File: src/rtl/mult_pkg.sv
// Shared types and helpers for the iterative shift-add multiplier.
package mult_pkg;

    typedef enum logic [1:0] {
        IDLE = 2'd0,
        CALC = 2'd1,
        DONE = 2'd2
    } mult_state_t;

    // Counter must be able to hold WIDTH itself.
    function automatic int cnt_w(input int width);
        return $clog2(width + 1);
    endfunction

endpackage

File: src/rtl/mult_twos_cond.sv
// Conditional two's-complement negate: y = en ? -x : x.
module mult_twos_cond #(
    parameter int N = 8
) (
    input  logic         en,
    input  logic [N-1:0] x,
    output logic [N-1:0] y
);

    assign y = en ? (~x + N'(1)) : x;

endmodule

File: src/rtl/seq_multiplier.sv
// Iterative shift-add multiplier, one partial product per clock, signed or unsigned per operation.
module seq_multiplier
    import mult_pkg::*;
#(
    parameter int WIDTH = 8
) (
    input  logic                 clk,
    input  logic                 rst_n,
    input  logic                 in_valid,
    output logic                 in_ready,
    input  logic [WIDTH-1:0]     a,
    input  logic [WIDTH-1:0]     b,
    input  logic                 mult_mode,
    output logic                 out_valid,
    input  logic                 out_ready,
    output logic [2*WIDTH-1:0]   product,
    output logic                 busy
);

    localparam int CW = cnt_w(WIDTH);
    localparam logic [CW-1:0] LAST_ITER = CW'(WIDTH - 1);

    mult_state_t          state_q, state_d;
    logic [2*WIDTH-1:0]   mcand_q, mcand_d;
    logic [WIDTH-1:0]     mplier_q, mplier_d;
    logic [2*WIDTH-1:0]   acc_q, acc_d;
    logic [CW-1:0]        cnt_q, cnt_d;
    logic                 neg_q, neg_d;
    logic [2*WIDTH-1:0]   product_q, product_d;
    logic                 in_ready_q, out_valid_q, busy_q;

    logic [WIDTH-1:0]     a_mag, b_mag;
    logic [2*WIDTH-1:0]   acc_sum, acc_signed;

    mult_twos_cond #(.N(WIDTH)) u_neg_a (
        .en (mult_mode & a[WIDTH-1]),
        .x  (a),
        .y  (a_mag)
    );

    mult_twos_cond #(.N(WIDTH)) u_neg_b (
        .en (mult_mode & b[WIDTH-1]),
        .x  (b),
        .y  (b_mag)
    );

    assign acc_sum = acc_q + (mplier_q[0] ? mcand_q : '0);

    mult_twos_cond #(.N(2*WIDTH)) u_neg_p (
        .en (neg_q),
        .x  (acc_sum),
        .y  (acc_signed)
    );

    always_comb begin
        state_d   = state_q;
        mcand_d   = mcand_q;
        mplier_d  = mplier_q;
        acc_d     = acc_q;
        cnt_d     = cnt_q;
        neg_d     = neg_q;
        product_d = product_q;
        unique case (state_q)
            IDLE: begin
                // in_ready_q is low for one cycle after reset release, so gate on it.
                if (in_valid && in_ready_q) begin
                    neg_d    = mult_mode & (a[WIDTH-1] ^ b[WIDTH-1]);
                    mcand_d  = {{WIDTH{1'b0}}, a_mag};
                    mplier_d = b_mag;
                    acc_d    = '0;
                    cnt_d    = '0;
                    state_d  = CALC;
                end
            end
            CALC: begin
                acc_d    = acc_sum;
                mcand_d  = mcand_q << 1;
                mplier_d = mplier_q >> 1;
                cnt_d    = cnt_q + CW'(1);
                if (cnt_q == LAST_ITER) begin
                    product_d = acc_signed;
                    state_d   = DONE;
                end
            end
            DONE: begin
                if (out_ready) begin
                    state_d = IDLE;
                end
            end
            default: state_d = IDLE;
        endcase
    end

    always_ff @(posedge clk or negedge rst_n) begin
        if (!rst_n) begin
            state_q     <= IDLE;
            mcand_q     <= '0;
            mplier_q    <= '0;
            acc_q       <= '0;
            cnt_q       <= '0;
            neg_q       <= 1'b0;
            product_q   <= '0;
            in_ready_q  <= 1'b0;
            out_valid_q <= 1'b0;
            busy_q      <= 1'b0;
        end else begin
            state_q     <= state_d;
            mcand_q     <= mcand_d;
            mplier_q    <= mplier_d;
            acc_q       <= acc_d;
            cnt_q       <= cnt_d;
            neg_q       <= neg_d;
            product_q   <= product_d;
            // Handshake flags are registered decodes of the next state.
            in_ready_q  <= (state_d == IDLE);
            out_valid_q <= (state_d == DONE);
            busy_q      <= (state_d != IDLE);
        end
    end

    assign in_ready  = in_ready_q;
    assign out_valid = out_valid_q;
    assign busy      = busy_q;
    assign product   = product_q;

endmodule

File: config.mk
export PLATFORM = asap7
export DESIGN_NAME = seq_multiplier
export DESIGN_NICKNAME = d
export VERILOG_FILES = /design/src/rtl/mult_pkg.sv /design/src/rtl/mult_twos_cond.sv /design/src/rtl/seq_multiplier.sv
export SDC_FILE = /design/constraint.sdc
export NUM_CORES = 1
export LEC_CHECK = 0
export ABC_AREA = 0
export BUFFER_PORTS_ARGS = -buffer_cell BUFx2_ASAP7_75t_R
export CELL_PAD_IN_SITES_DETAIL_PLACEMENT = 2
export CELL_PAD_IN_SITES_GLOBAL_PLACEMENT = 2
export CORE_MARGIN = 0.75
export CORE_UTILIZATION = 40
export CORNER = BC
export CTS_BUF_LIST = BUFx8_ASAP7_75t_R BUFx16f_ASAP7_75t_R
export DETAILED_ROUTE_END_ITERATION = 12
export PLACE_DENSITY = 0.85
export SLEW_MARGIN = 30
export SYNTH_ARGS = -nofsm -noshare
export SYNTH_HDL_FRONTEND = slang
export SYNTH_SLANG_ARGS = --single-unit
File: constraint.sdc
# times in ps, capacitances in fF
create_clock -name clk -period 515 [get_ports clk]
set_input_delay 25.75 -clock clk [delete_from_list [all_inputs] [get_ports clk]]
set_output_delay 25.75 -clock clk [all_outputs]
set_load 10 [all_outputs]
== Word-level counts from Yosys, hierarchy flattened ==
Index checks and enable logic that the tools add are counted.
Word-level totals
  register bits: 66
  input bits: 21
  output and inout port bits: 19
  word-level logic and storage cells: 51
Cells by class
  add/subtract/negate cells: 5
  equal/unequal tests: 5
  multiplexer cells: 16
  bitwise operators: 7
  reductions and logical operators: 8
Operators by type and width (count)
  $mux 16: 4
  $pmux 16 s2: 2
  $mux 8: 3
  $add 16x1->16 const B: 1
  $add 16x16->16: 1
  $add 8x1->8 const B: 2
  $not 16->16: 1
  $not 8->8: 2
  $pmux 8 s2: 1
  $pmux 4 s2: 1
  $mux 2: 3
  $pmux 2 s3: 1
  $reduce_and 2->1: 3
  $add 4x1->4 const B: 1
  $eq 2x2->1 const B: 2
  $eq 4x3->1 const B: 1
  $logic_not 2->1: 2
  $mux 4: 1
  $reduce_bool 2->1: 2
  $and 1x1->1: 3
  $eq 2x1->1 const B: 1
  $ne 2x2->1 const B: 1
  $logic_and 1x1->1: 1
  $xor 1x1->1: 1

== Longest topological paths before layout ==
Gate-level depths: netlist of the first run.
  depth in word-level cells: 5
  depth in mapped cells: 15

== By module ==
From an unflattened synthesis of the first run, not the netlist that was laid out.
Second synthesis, totals
  cell total of the unflattened synthesis: 586
  area, all modules: 78.338 µm²
By module, submodules not included
  seq_multiplier: instances 1, cells each 502, area each 68.220 µm², sequential area each 24.640 µm²
  mult_twos_cond (u_neg_p): instances 1, cells each 44, area each 5.336 µm², sequential area each 0.000 µm²
  mult_twos_cond (u_neg_a ...): instances 2, cells each 20, area each 2.391 µm², sequential area each 0.000 µm²

== Least setup slack after synthesis of the first run ==
OpenSTA, ideal clock, no wires.
  path kind: reg2reg
  start: register mplier_q[0]
  end: register product_q[15] (netlist: product[15])
  library setup time: 14.7 ps
  data arrival time: 397.9 ps
  required time: 500.3 ps
  slack: 102.4 ps
  cell stages (with the launch flop): 16
  clock period less this slack: 412.6 ps
  path through: DFFASRHQNx1 BUFx12f BUFx2 BUFx2 OR3x1 FAx1 INVx1 OA21x2 AO21x1 AND2x2 XNOR2x2 AND2x2 AND5x2 AND5x2 OA21x2 OA31x2
Between the ends
  longest elaborated chain between the ends: 5
Ends and longest elaborated chain
  start, declared: RTL line seq_multiplier.sv:25  | logic [WIDTH-1:0] mplier_q, mplier_d;
  start signal, assigned: RTL line seq_multiplier.sv:109  | mplier_q <= mplier_d;
  $mux 16 (*): RTL line seq_multiplier.sv:47  | assign acc_sum = acc_q + (mplier_q[0] ? mcand_q : '0);
  $add 16x16->16 (*): RTL line seq_multiplier.sv:47
  $not 16->16: RTL line mult_twos_cond.sv:10  | assign y = en ? (~x + N'(1)) : x;
  $add 16x1->16: RTL line mult_twos_cond.sv:10
  $mux 16 (*): RTL line mult_twos_cond.sv:10
  end signal, assigned: RTL line seq_multiplier.sv:113  | product_q <= product_d;
  end, declared: RTL line seq_multiplier.sv:29  | logic [2*WIDTH-1:0] product_q, product_d;
Every way passes the cells marked *; elsewhere a longest branch is shown, timed or not.
A chain may end at the register's enable or synchronous reset.

== Worst setup path in the final report of the first run ==
Ends and elaborated chain as after synthesis.

==> out/results.ini, run 1 <==
[run_status]
status=finished, final reports clean

[setup_path]
worst-r2r-setup-slack_ps=140
r2r_end=product[15]$_DFFE_PN0P_
start_kind=flip-flop
critPathMaxFanout=39
crit_arrival_ps=402
cp-end-kind=flip-flop
ff2ff_path_depth=11
worstSetupPathType=flip-flop to flip-flop
reg2reg_from=mplier_q[0]$_DFFE_PN0P_
cp_data_required_time_ps=542

[cells_and_area]
fin_util_pct=44.92
multiInputGateArea_sq_um=43.70
seqCellArea_sq_um=24.64
fin_nets=623
finalNonFillerCells=706
nFillCells=1146
syn2layout_area_growth_pct=10.76
layout-drive-gt1-share_pct=38.78
fin_area_sq_um=82.84
diodes=0

[global_routing]
grt_max_degree=66
grt_pass1_wl_mm=2.528
grt_pass1_vias=5025
grt_usage_pct=8.603
grt_overflow=0

[sta]
fin_setup_tns_ps=0
setup_viol=0
fin_crit_sh_pct=72.84
hold_viol=0
maxSlewViolCount=0
fmax_mhz=2666
rsz0062_at_grt=false
min_period_ps=375.1
max_slew_margin_pct=51.25
worst_slack_ps=139.9
hold_ws_ps=2.020
skew_ps=3.537
tightest_slew_ps=156.0

[placed_design]
dp_cells=687
place_ws_ps=142.1
hpwlAfterDp_mm=1.168
place_congestion=0.5379
place_area_sq_um=79.78
portBuffers=39

[power]
powerDensity_nw_per_um2=16020
p_total_mw=1.327
p_switching_mw=0.6228
swShare_pct=46.92
power.leakage_nw=44.46
p_int_mw=0.7044
pwr-share-seq_pct=29.4
comb_power_share_pct=57.5
peakVddDrop_uv=3480
p_clk_share_pct=13.1

[synthesis]
netlist.area_leader.share_pct=32.94
yosysWarnings=1
yosysSeqAreaShare_pct=32.94
yosys.cell_count.top_type=DFFASRHQNx1
synth_common_cells=65 x DFFASRHQNx1, 59 x INVx1, 43 x XNOR2x2
synthCells=523
synth_area_leader_cell=DFFASRHQNx1
synthArstFlopShare_pct=100.0
ys_top_cells_by_area=DFFASRHQNx1 33%, XNOR2x2 9.2%, OAI22x1 4.9%
ys_ff_latch=65
syn_area_per_cell_sq_um=0.1430
ys_types=44
synth_area_sq_um=74.80
ys.flop_type=DFFASRHQNx1

[cts]
ctsResizeCount=0
cts_buffers=9
cts_root_buffer=BUFx8
htreeDepth=3
cts_max_path_buffers=2
cts.sinks=65
clock_latency_ps=42
clkSlewWorstSetupHoldPaths_ps=13
postCtsHoldBufs=0
cts_tree=built
cts_setup_buffers=0

[route]
avgRoutedWirePerCell_um=2.220
dr.pass1.iters=2
ant_nets=0
dr.first_iter.drc_count=135
viasPerCell=7.160
detail_route.wirelength_mm=1.567
vias=5055
drcViolationCount=0

[flow_run]
maxCapViolations=0

[floorplan]
die_area_sq_um=230.3
rows=50
die_h_um=15.17
coreArea_sq_um=184.4
die_x_um=15.17
start_util_pct=40.55
num_io_pins=40

[hold_path]
min_path_type=primary input to flip-flop
worst_hold_path.num_cells=2
holdCritStartpoint=a[0]
min_to=mcand_q[0]$_DFFE_PN0P_

==> worst max-delay path, cell delays in order, from the launching register on <==
cell,delay (ps)
DFFASRHQNx1,47
BUFx3,45
INVx1,23
OA211x2,39
OR2x2,23
AO211x2,17
OA211x2,25
XNOR2x2,27
AND5x2,34
AND5x2,33
OA21x2,17
OA31x2,19
==> cell type report <==
cell class	count	area share (%)
inverter	59	3.115
tap	100	3.520
tie	65	3.432
clock buffer	9	1.901
timing repair buffer	45	4.541
multi-input combinational	356	52.75
clock inverter	7	1.003
sequential	65	29.74
==> worst max-delay path by stage <==
| stage | from | end | slack, ps |
|---|---|---|---|
| after global placement | mplier_q[0]$_DFFE_PN0P_ | product[15]$_DFFE_PN0P_ | 152 |
| after CTS | mplier_q[0]$_DFFE_PN0P_ | product[15]$_DFFE_PN0P_ | 140 |
| final | mplier_q[0]$_DFFE_PN0P_ | product[15]$_DFFE_PN0P_ | 140 |
| after floorplan | mplier_q[0]$_DFFE_PN0P_ | product[15]$_DFFE_PN0P_ | 102 |
| after detailed placement | mplier_q[0]$_DFFE_PN0P_ | product[15]$_DFFE_PN0P_ | 142 |
| after global routing | mplier_q[0]$_DFFE_PN0P_ | product[15]$_DFFE_PN0P_ | 131 |
==> power groups by stage <==
stage / sequential [mW] / clock, mW / combinational [mW]
6_report: 0.390 / 0.174 / 0.763
5_1_grt: 0.399 / 0.183 / 0.793
4_1_cts: 0.392 / 0.177 / 0.764
3_5_place_dp: 0.395 / 0 / 0.762
3_3_place_gp: 0.391 / 0 / 0.748
2_1_floorplan: 0.322 / 0 / 0.773
==> logic make-up (layout without fill, tap and decap cells) <==
| kind of cell | count (synthesis) | count (layout) | share of synthesized area, % |
|---|---|---|---|
| compound gates | 153 | 153 | 25.89 |
| simple gates | 130 | 130 | 17.10 |
| buf+inv | 101 | 120 | 8.577 |
| flops | 65 | 65 | 32.94 |
| xor+xnor | 63 | 63 | 13.59 |
| fa+ha+maj | 10 | 10 | 1.852 |
| other cells | 1 | 65 | 0.05848 |
==> flip-flops by register name, summed over array words and instances, names as in the netlist <==
name	flops
product	16
acc_q	16
busy	1
state_q	1
neg_q	1
mplier_q	8
cnt_q	4
mcand_q	16
in_ready	1
out_valid	1
==> layout by cell type (no fill, tap or decap), types with 6 or more instances in the layout <==
master	n
AND2x2	17
AND3x1	19
AO21x1	39
AO31x2	6
AO32x1	7
BUFx2	40
BUFx8	9
DFFASRHQNx1	65
INVx1	59
MAJx2	9
NAND2x1	22
NOR2x1	16
OA211x2	14
OA21x2	20
OA222x2	10
OAI21x1	11
OAI22x1	25
OR2x2	20
OR3x1	16
TIEHIx1	65
XNOR2x2	43
XOR2x2	16
==> layer usage <==
metal / track usage (%) / up-vias / routed length, um
M5: 2.274 / 2 / 28
M4: 1.784 / 28 / 73
M3: 19.25 / 166 / 858
M6: 0 / 0 / 0
M2: 18.20 / 2971 / 607
M1: - / 1888 / -
M7: 0 / - / 0
(Power assumes the default switching activity.)
==> run 2, diff against run 1 <==
ABC_AREA = 1   (was 0)
CORE_UTILIZATION = 37   (was 40)
clock period = 310 ps   (was 515 ps; I/O delays follow)
==> run 2 against run 1 <==
  * The flow now finishes with violations (hold timing, setup timing)
  * Clock power rose by 56%
  * Via count rose by 13%
  * Power rose by 120%
  * Wire length rose by 21%
  * Hold slack got worse by 3.4 ps
  * Sequential power rose by 49%
  * Sequential share of layout area fell by 3.0 points
  * Critical endpoint is now product[11]$_DFFE_PN0P_
==> out/results.ini, run 2 <==
[floorplan]
start_util_pct=37.33
rows=53
num_io_pins=40
die_h_um=15.90
die_x_um=15.90
die_area_sq_um=252.8
coreArea_sq_um=205.5

[cells_and_area]
diodes=0
fin_area_sq_um=92.07
nFillCells=1337
syn2layout_area_growth_pct=19.99
final_common_cell=INVx1
fin_util_pct=44.79
layout-drive-gt1-share_pct=24.68
final_cell_mix=116 x INVx1, 80 x NOR2x1, 65 x DFFASRHQNx1, 65 x TIEHIx1
fin_nets=791

[cts]
cts.sinks=65
clock_latency_ps=41
cts_max_path_buffers=2
cts_root_buffer=BUFx8
cts_buffers=9
htreeDepth=3
clkSlewWorstSetupHoldPaths_ps=12
cts_tree=built

[synthesis]
synth_common_cells=115 x INVx1, 83 x NOR2x1, 65 x DFFASRHQNx1
ys.flop_type=DFFASRHQNx1
yosysSeqAreaShare_pct=32.11
syn_area_per_cell_sq_um=0.1258
yosys.cell_count.top_type=INVx1
yosysWarnings=1
netlist.area_leader.share_pct=32.11
ys_ff_latch=65
ys_top_cells_by_area=DFFASRHQNx1 32%, NOR2x1 9.5%, OAI21x1 7.0%
synth_area_leader_cell=DFFASRHQNx1
synth_area_sq_um=76.74
synthCells=610
synthArstFlopShare_pct=100.0
ys_types=36

[run_status]
violations=hold timing, setup timing
status=finished with violations

[hold_path]
min_path_type=primary input to async pin

[sta]
hold_viol=4
worst_slack_ps=-10.13
fin_setup_tns_ps=-43.45
rsz0062_at_grt=true
hold_ws_ps=-1.348
fin_crit_sh_pct=103.3
min_period_ps=320.1
setup_viol=7
maxSlewViolCount=0
skew_ps=2.447
max_slew_margin_pct=62.22
fmax_mhz=3124
tightest_slew_ps=120.9

[setup_path]
crit_arrival_ps=347
worst-r2r-setup-slack_ps=-10
r2r_end=product[11]$_DFFE_PN0P_
crit_end=product[11]$_DFFE_PN0P_
reg2reg_from=mplier_q[0]$_DFFE_PN0P_
slowest_stage=DFFASRHQNx1
path_cells=BUFx6f, BUFx6f, BUFx3, OAI21x1, NAND2x1, INVx1, AOI21x1, NAND2x1, AOI21x1, NAND2x2, NOR2x1, NAND3x1, AOI21x1, NAND2x2, XOR2x1, AO21x2
start_kind=flip-flop
cp_common_cell=AOI21x1
cp_data_required_time_ps=337
worstSetupPathType=flip-flop to flip-flop
cpPeakStageDelay_ps=52
critPathMaxFanout=5
ff2ff_path_depth=16
cp-startpoint=mplier_q[0]$_DFFE_PN0P_
cp-end-kind=flip-flop

[placed_design]
place_congestion=0.5678
place_ws_ps=-7.349
place_area_sq_um=87.95
hpwlAfterDp_mm=1.486
portBuffers=39

[route]
dr.pass1.iters=3
drcViolationCount=0
detail_route.wirelength_mm=1.899
vias=5694
ant_nets=0
viasPerCell=6.470
m4_wirelength_um=120
wl_m2_um=733
avgRoutedWirePerCell_um=2.158
wl_m3_mm=1.014
dr.first_iter.drc_count=122

[global_routing]
grt_pass1_wl_mm=2.993
grt_usage_pct=9.449
grt_max_degree=39
grt_overflow=0
grt_pass1_vias=5945

[power]
peakVddDrop_uv=5677
power.leakage_nw=48.97
powerDensity_nw_per_um2=31730
p_total_mw=2.922

[flow_run]
maxCapViolations=0

==> run 2: how the worst min path moves through the flow <==
stage	to	slack (ps)	depth (start not counted)
2_1_floorplan	acc_q[0]$_DFFE_PN0P_	-1	0
3_3_place_gp	product[7]$_DFFE_PN0P_	34	1
3_5_place_dp	product[8]$_DFFE_PN0P_	34	1
4_1_cts	product[8]$_DFFE_PN0P_	0.6	2
5_1_grt	product[6]$_DFFE_PN0P_	2	2
6_report	product[6]$_DFFE_PN0P_	-1	2
==> run 2: per-stage QoR <==
step | instances | hold slack, ps
2_1_floorplan | 674 | -1.404
3_3_place_gp | 844 | 33.94
3_5_place_dp | 844 | 33.87
4_1_cts | 872 | 0.5564
5_1_grt | 880 | 1.576
6_report | 880 | -1.348
==> run 2: repair_timing <==
action,CTS,global route
endpoints found under the hold margin,32,0
setup buffers,6,8
pin swaps,11,14
gates resized for setup,2,4
hold buffers,6,0
endpoints found under the setup margin,7,8
cloned,0,0
==> run 2: logic make-up after synthesis <==
kind of cell / count (synthesis) / share of synthesized area, %
AOI/OAI and AO/OA: 181 / 25.80
xor gates and xnor gates: 39 / 8.227
adders and majority gates: 1 / 0.2660
buffers and inverters: 138 / 9.329
DFF: 65 / 32.11
other: 1 / 0.05700
and+or+nand+nor: 185 / 24.21
==> run 2: routing by layer <==
layer | share of wire, % | vias to the layer above | global-route usage [%]
M7 | 0 | - | 0
M6 | 0 | 0 | 0
M5 | 1.6 | 0 | 1.786
M4 | 6.3 | 30 | 2.195
M3 | 53 | 201 | 20.67
M2 | 39 | 3243 | 20.95
M1 | - | 2220 | -
==> run 2: cell type report <==
cell class | instances | area, sq um | share of cell area [%]
multi-input cells | 406 | 45.45 | 49.36
flip-flops and latches | 65 | 24.64 | 26.76
well taps | 106 | 3.091 | 3.357
tie cells | 65 | 2.843 | 3.088
repair buffers | 104 | 8.792 | 9.549
inverters | 118 | 5.220 | 5.669
clock inverters | 7 | 0.4666 | 0.5067
clock buffers | 9 | 1.575 | 1.710
==> run 2: power breakdown <==
| group | total, mW | leakage (nW) | switching (mW) | internal, mW |
|---|---|---|---|---|
| sequential | 0.582 | 7.16 | 0.109 | 0.474 |
| clock | 0.272 | 1.66 | 0.132 | 0.140 |
| combinational | 2.07 | 40.1 | 1.20 | 0.863 |
| total | 2.92 | 49.0 | 1.44 | 1.48 |
==> run 2: worst max-delay path: cells and delay by family (launching register included) <==
family | cells | cell delay, ps
xor+xnor | 1 | 18
simple gates | 6 | 91
compound gates | 5 | 80
buf+inv | 4 | 61
flops | 1 | 52
==> run 3, diff against run 2 <==
BUFFER_PORTS_ARGS = not set   (was -buffer_cell BUFx2_ASAP7_75t_R)
CORE_UTILIZATION = 40   (was 37)
DONT_BUFFER_PORTS = 1   (was not set)
clock period = 365 ps   (was 310 ps; I/O delays follow)
==> run 3 against run 2 <==
  * Via count down 5.1%
  * Largest cell class unchanged
  * First-iteration DRC count down 26%
  * Largest power group unchanged
  * Hold slack better by 3.6 ps
  * Critical endpoint unchanged
  * Die area down 6.8%
  * Clock power down 17%
  * Flip-flop and latch count unchanged
  * The run now ends clean
==> out/results.ini, run 3 (synthesis results as in run 2) <==
[hold_path]
min_to=mcand_q[2]$_DFFE_PN0P_
min_path_type=primary input to flip-flop
holdCritStartpoint=a[2]
worst_hold_path.num_cells=3

[route]
wl_m3_um=928
vias=5406
detail_route.wirelength_mm=1.761
m4_wirelength_um=113
ant_nets=0
drcViolationCount=0
avgRoutedWirePerCell_um=2.193
dr.pass1.iters=3
dr.first_iter.drc_count=90
wl_m2_um=693
viasPerCell=6.732

[sta]
hold_viol=0
fin_setup_tns_ps=0
fmax_mhz=2869
worst_slack_ps=16.43
fin_crit_sh_pct=95.50
max_slew_margin_pct=55.98
hold_ws_ps=2.269
setup_viol=0
skew_ps=2.519
maxSlewViolCount=0
tightest_slew_ps=140.9
min_period_ps=348.6
rsz0062_at_grt=false

[placed_design]
place_ws_ps=19.84
hpwlAfterDp_mm=1.366
place_congestion=0.5599
portBuffers=0

[global_routing]
grt_usage_pct=9.555
grt_overflow=0
grt_pass1_vias=5561
grt_pass1_wl_mm=2.787
grt_max_degree=66

[cells_and_area]
fin_nets=718
final_cell_mix=117 x INVx1, 83 x NOR2x1, 65 x DFFASRHQNx1, 65 x TIEHIx1, 53 x AO21x1
syn2layout_area_growth_pct=11.29
diodes=0
final_common_cell=INVx1
layout-drive-gt1-share_pct=15.69
fin_util_pct=44.86

[cts]
cts.sinks=65
cts_root_buffer=BUFx8
cts_tree=built
clock_latency_ps=41
htreeDepth=3
cts_max_path_buffers=2
clkSlewWorstSetupHoldPaths_ps=12
cts_buffers=9

[setup_path]
start_kind=flip-flop
worst-r2r-setup-slack_ps=16
ff2ff_path_depth=14
cp_common_cell=NOR2x1
critPathMaxFanout=18
worstSetupPathType=flip-flop to flip-flop
r2r_end=product[11]$_DFFE_PN0P_
slowest_stage=DFFASRHQNx1
reg2reg_from=mplier_q[0]$_DFFE_PN0P_
cp-end-kind=flip-flop
path_cells=BUFx3, NOR2x1, NOR2x1, NOR2x2, NAND2x2, INVx2, AOI21x1, XOR2x2, NOR2x1, NAND3x1, AOI21x1, NAND2x2, XOR2x1, AO21x2
cpPeakStageDelay_ps=49
cp_data_required_time_ps=391
crit_arrival_ps=375

[power]
p_total_mw=2.249
peakVddDrop_uv=4831
power.leakage_nw=42.86
powerDensity_nw_per_um2=26340

[floorplan]
die_h_um=15.35
die_x_um=15.35
start_util_pct=40.31
die_area_sq_um=235.6
num_io_pins=40
coreArea_sq_um=190.4
rows=51

[flow_run]
maxCapViolations=0

[run_status]
status=finished, final reports clean

==> run 3: changes by cell type in the layout (fill, tap and decap cells not counted), moves of 2 or more <==
| cell | delta |
|---|---|
| INVx4 | +3 |
| BUFx2 | -23 |
| NAND2x2 | -2 |
| BUFx3 | -46 |
| BUFx6f | -6 |
| NOR2x2 | -3 |
| INVx5 | -2 |
| NOR2x1 | +3 |
| INVx2 | -2 |
| NAND2x1 | +2 |
==> run 3: how the worst max path moves through the flow <==
stage	slack, ps	cells past startpoint	endpoint	start
final	16	14	product[11]$_DFFE_PN0P_	mplier_q[0]$_DFFE_PN0P_
after global placement	29	14	product[11]$_DFFE_PN0P_	mplier_q[0]$_DFFE_PN0P_
after CTS	17	14	product[11]$_DFFE_PN0P_	mplier_q[0]$_DFFE_PN0P_
after detailed placement	20	14	product[11]$_DFFE_PN0P_	mplier_q[0]$_DFFE_PN0P_
after global routing	1	14	product[11]$_DFFE_PN0P_	mplier_q[0]$_DFFE_PN0P_
after floorplan	20	15	product[9]$_DFFE_PN0P_	mplier_q[0]$_DFFE_PN0P_
==> run 3: area by class of cell <==
cell class / instances / area, sq um
Tie cell: 65 / 2.843
Fill cell: 1236 / 105.0
Tap cell: 102 / 2.974
Timing Repair Buffer: 31 / 2.799
Inverter: 118 / 5.205
Sequential cell: 65 / 24.64
Clock inverter: 7 / 0.4666
Clock buffer: 9 / 1.575
Multi-Input combinational cell: 406 / 44.89
==> run 3: report_power, final <==
part | total [mW] | switching [mW] | internal (mW)
clock | 0.226 | 0.107 | 0.119
combinational | 1.53 | 0.958 | 0.572
sequential | 0.494 | 0.0918 | 0.403
total | 2.25 | 1.16 | 1.09
==> run 3: critical path: cells and delay by family (launching register included) <==
family | cells | cell delay (ps)
DFF | 1 | 49
buffers and inverters | 2 | 44
and+or+nand+nor | 7 | 131
AOI/OAI and AO/OA | 3 | 51
xor gates and xnor gates | 2 | 50
==> run 3: metrics by stage <==
step           std cells  instance area, sq um
2_1_floorplan        674                 79.53
3_3_place_gp         763                 81.17
3_5_place_dp         763                 81.17
4_1_cts              798                 84.59
5_1_grt              803                 85.40
6_report             803                 85.40
==> run 3: timing repair <==
action                                 4_1_cts  5_1_grt
endpoints found under the hold margin       78       19
setup endpoints to repair                    0        0
setup buffers                                0        0
gates resized for setup                      0        0
hold buffers                                19        3
==> run 3: layer usage <==
layer / share of wire (%) / global-route usage (%)
M7: 0 / 0
M6: 0 / 0
M5: 1.5 / 2.030
M4: 6.4 / 2.036
M3: 53 / 20.95
M2: 39 / 21.11
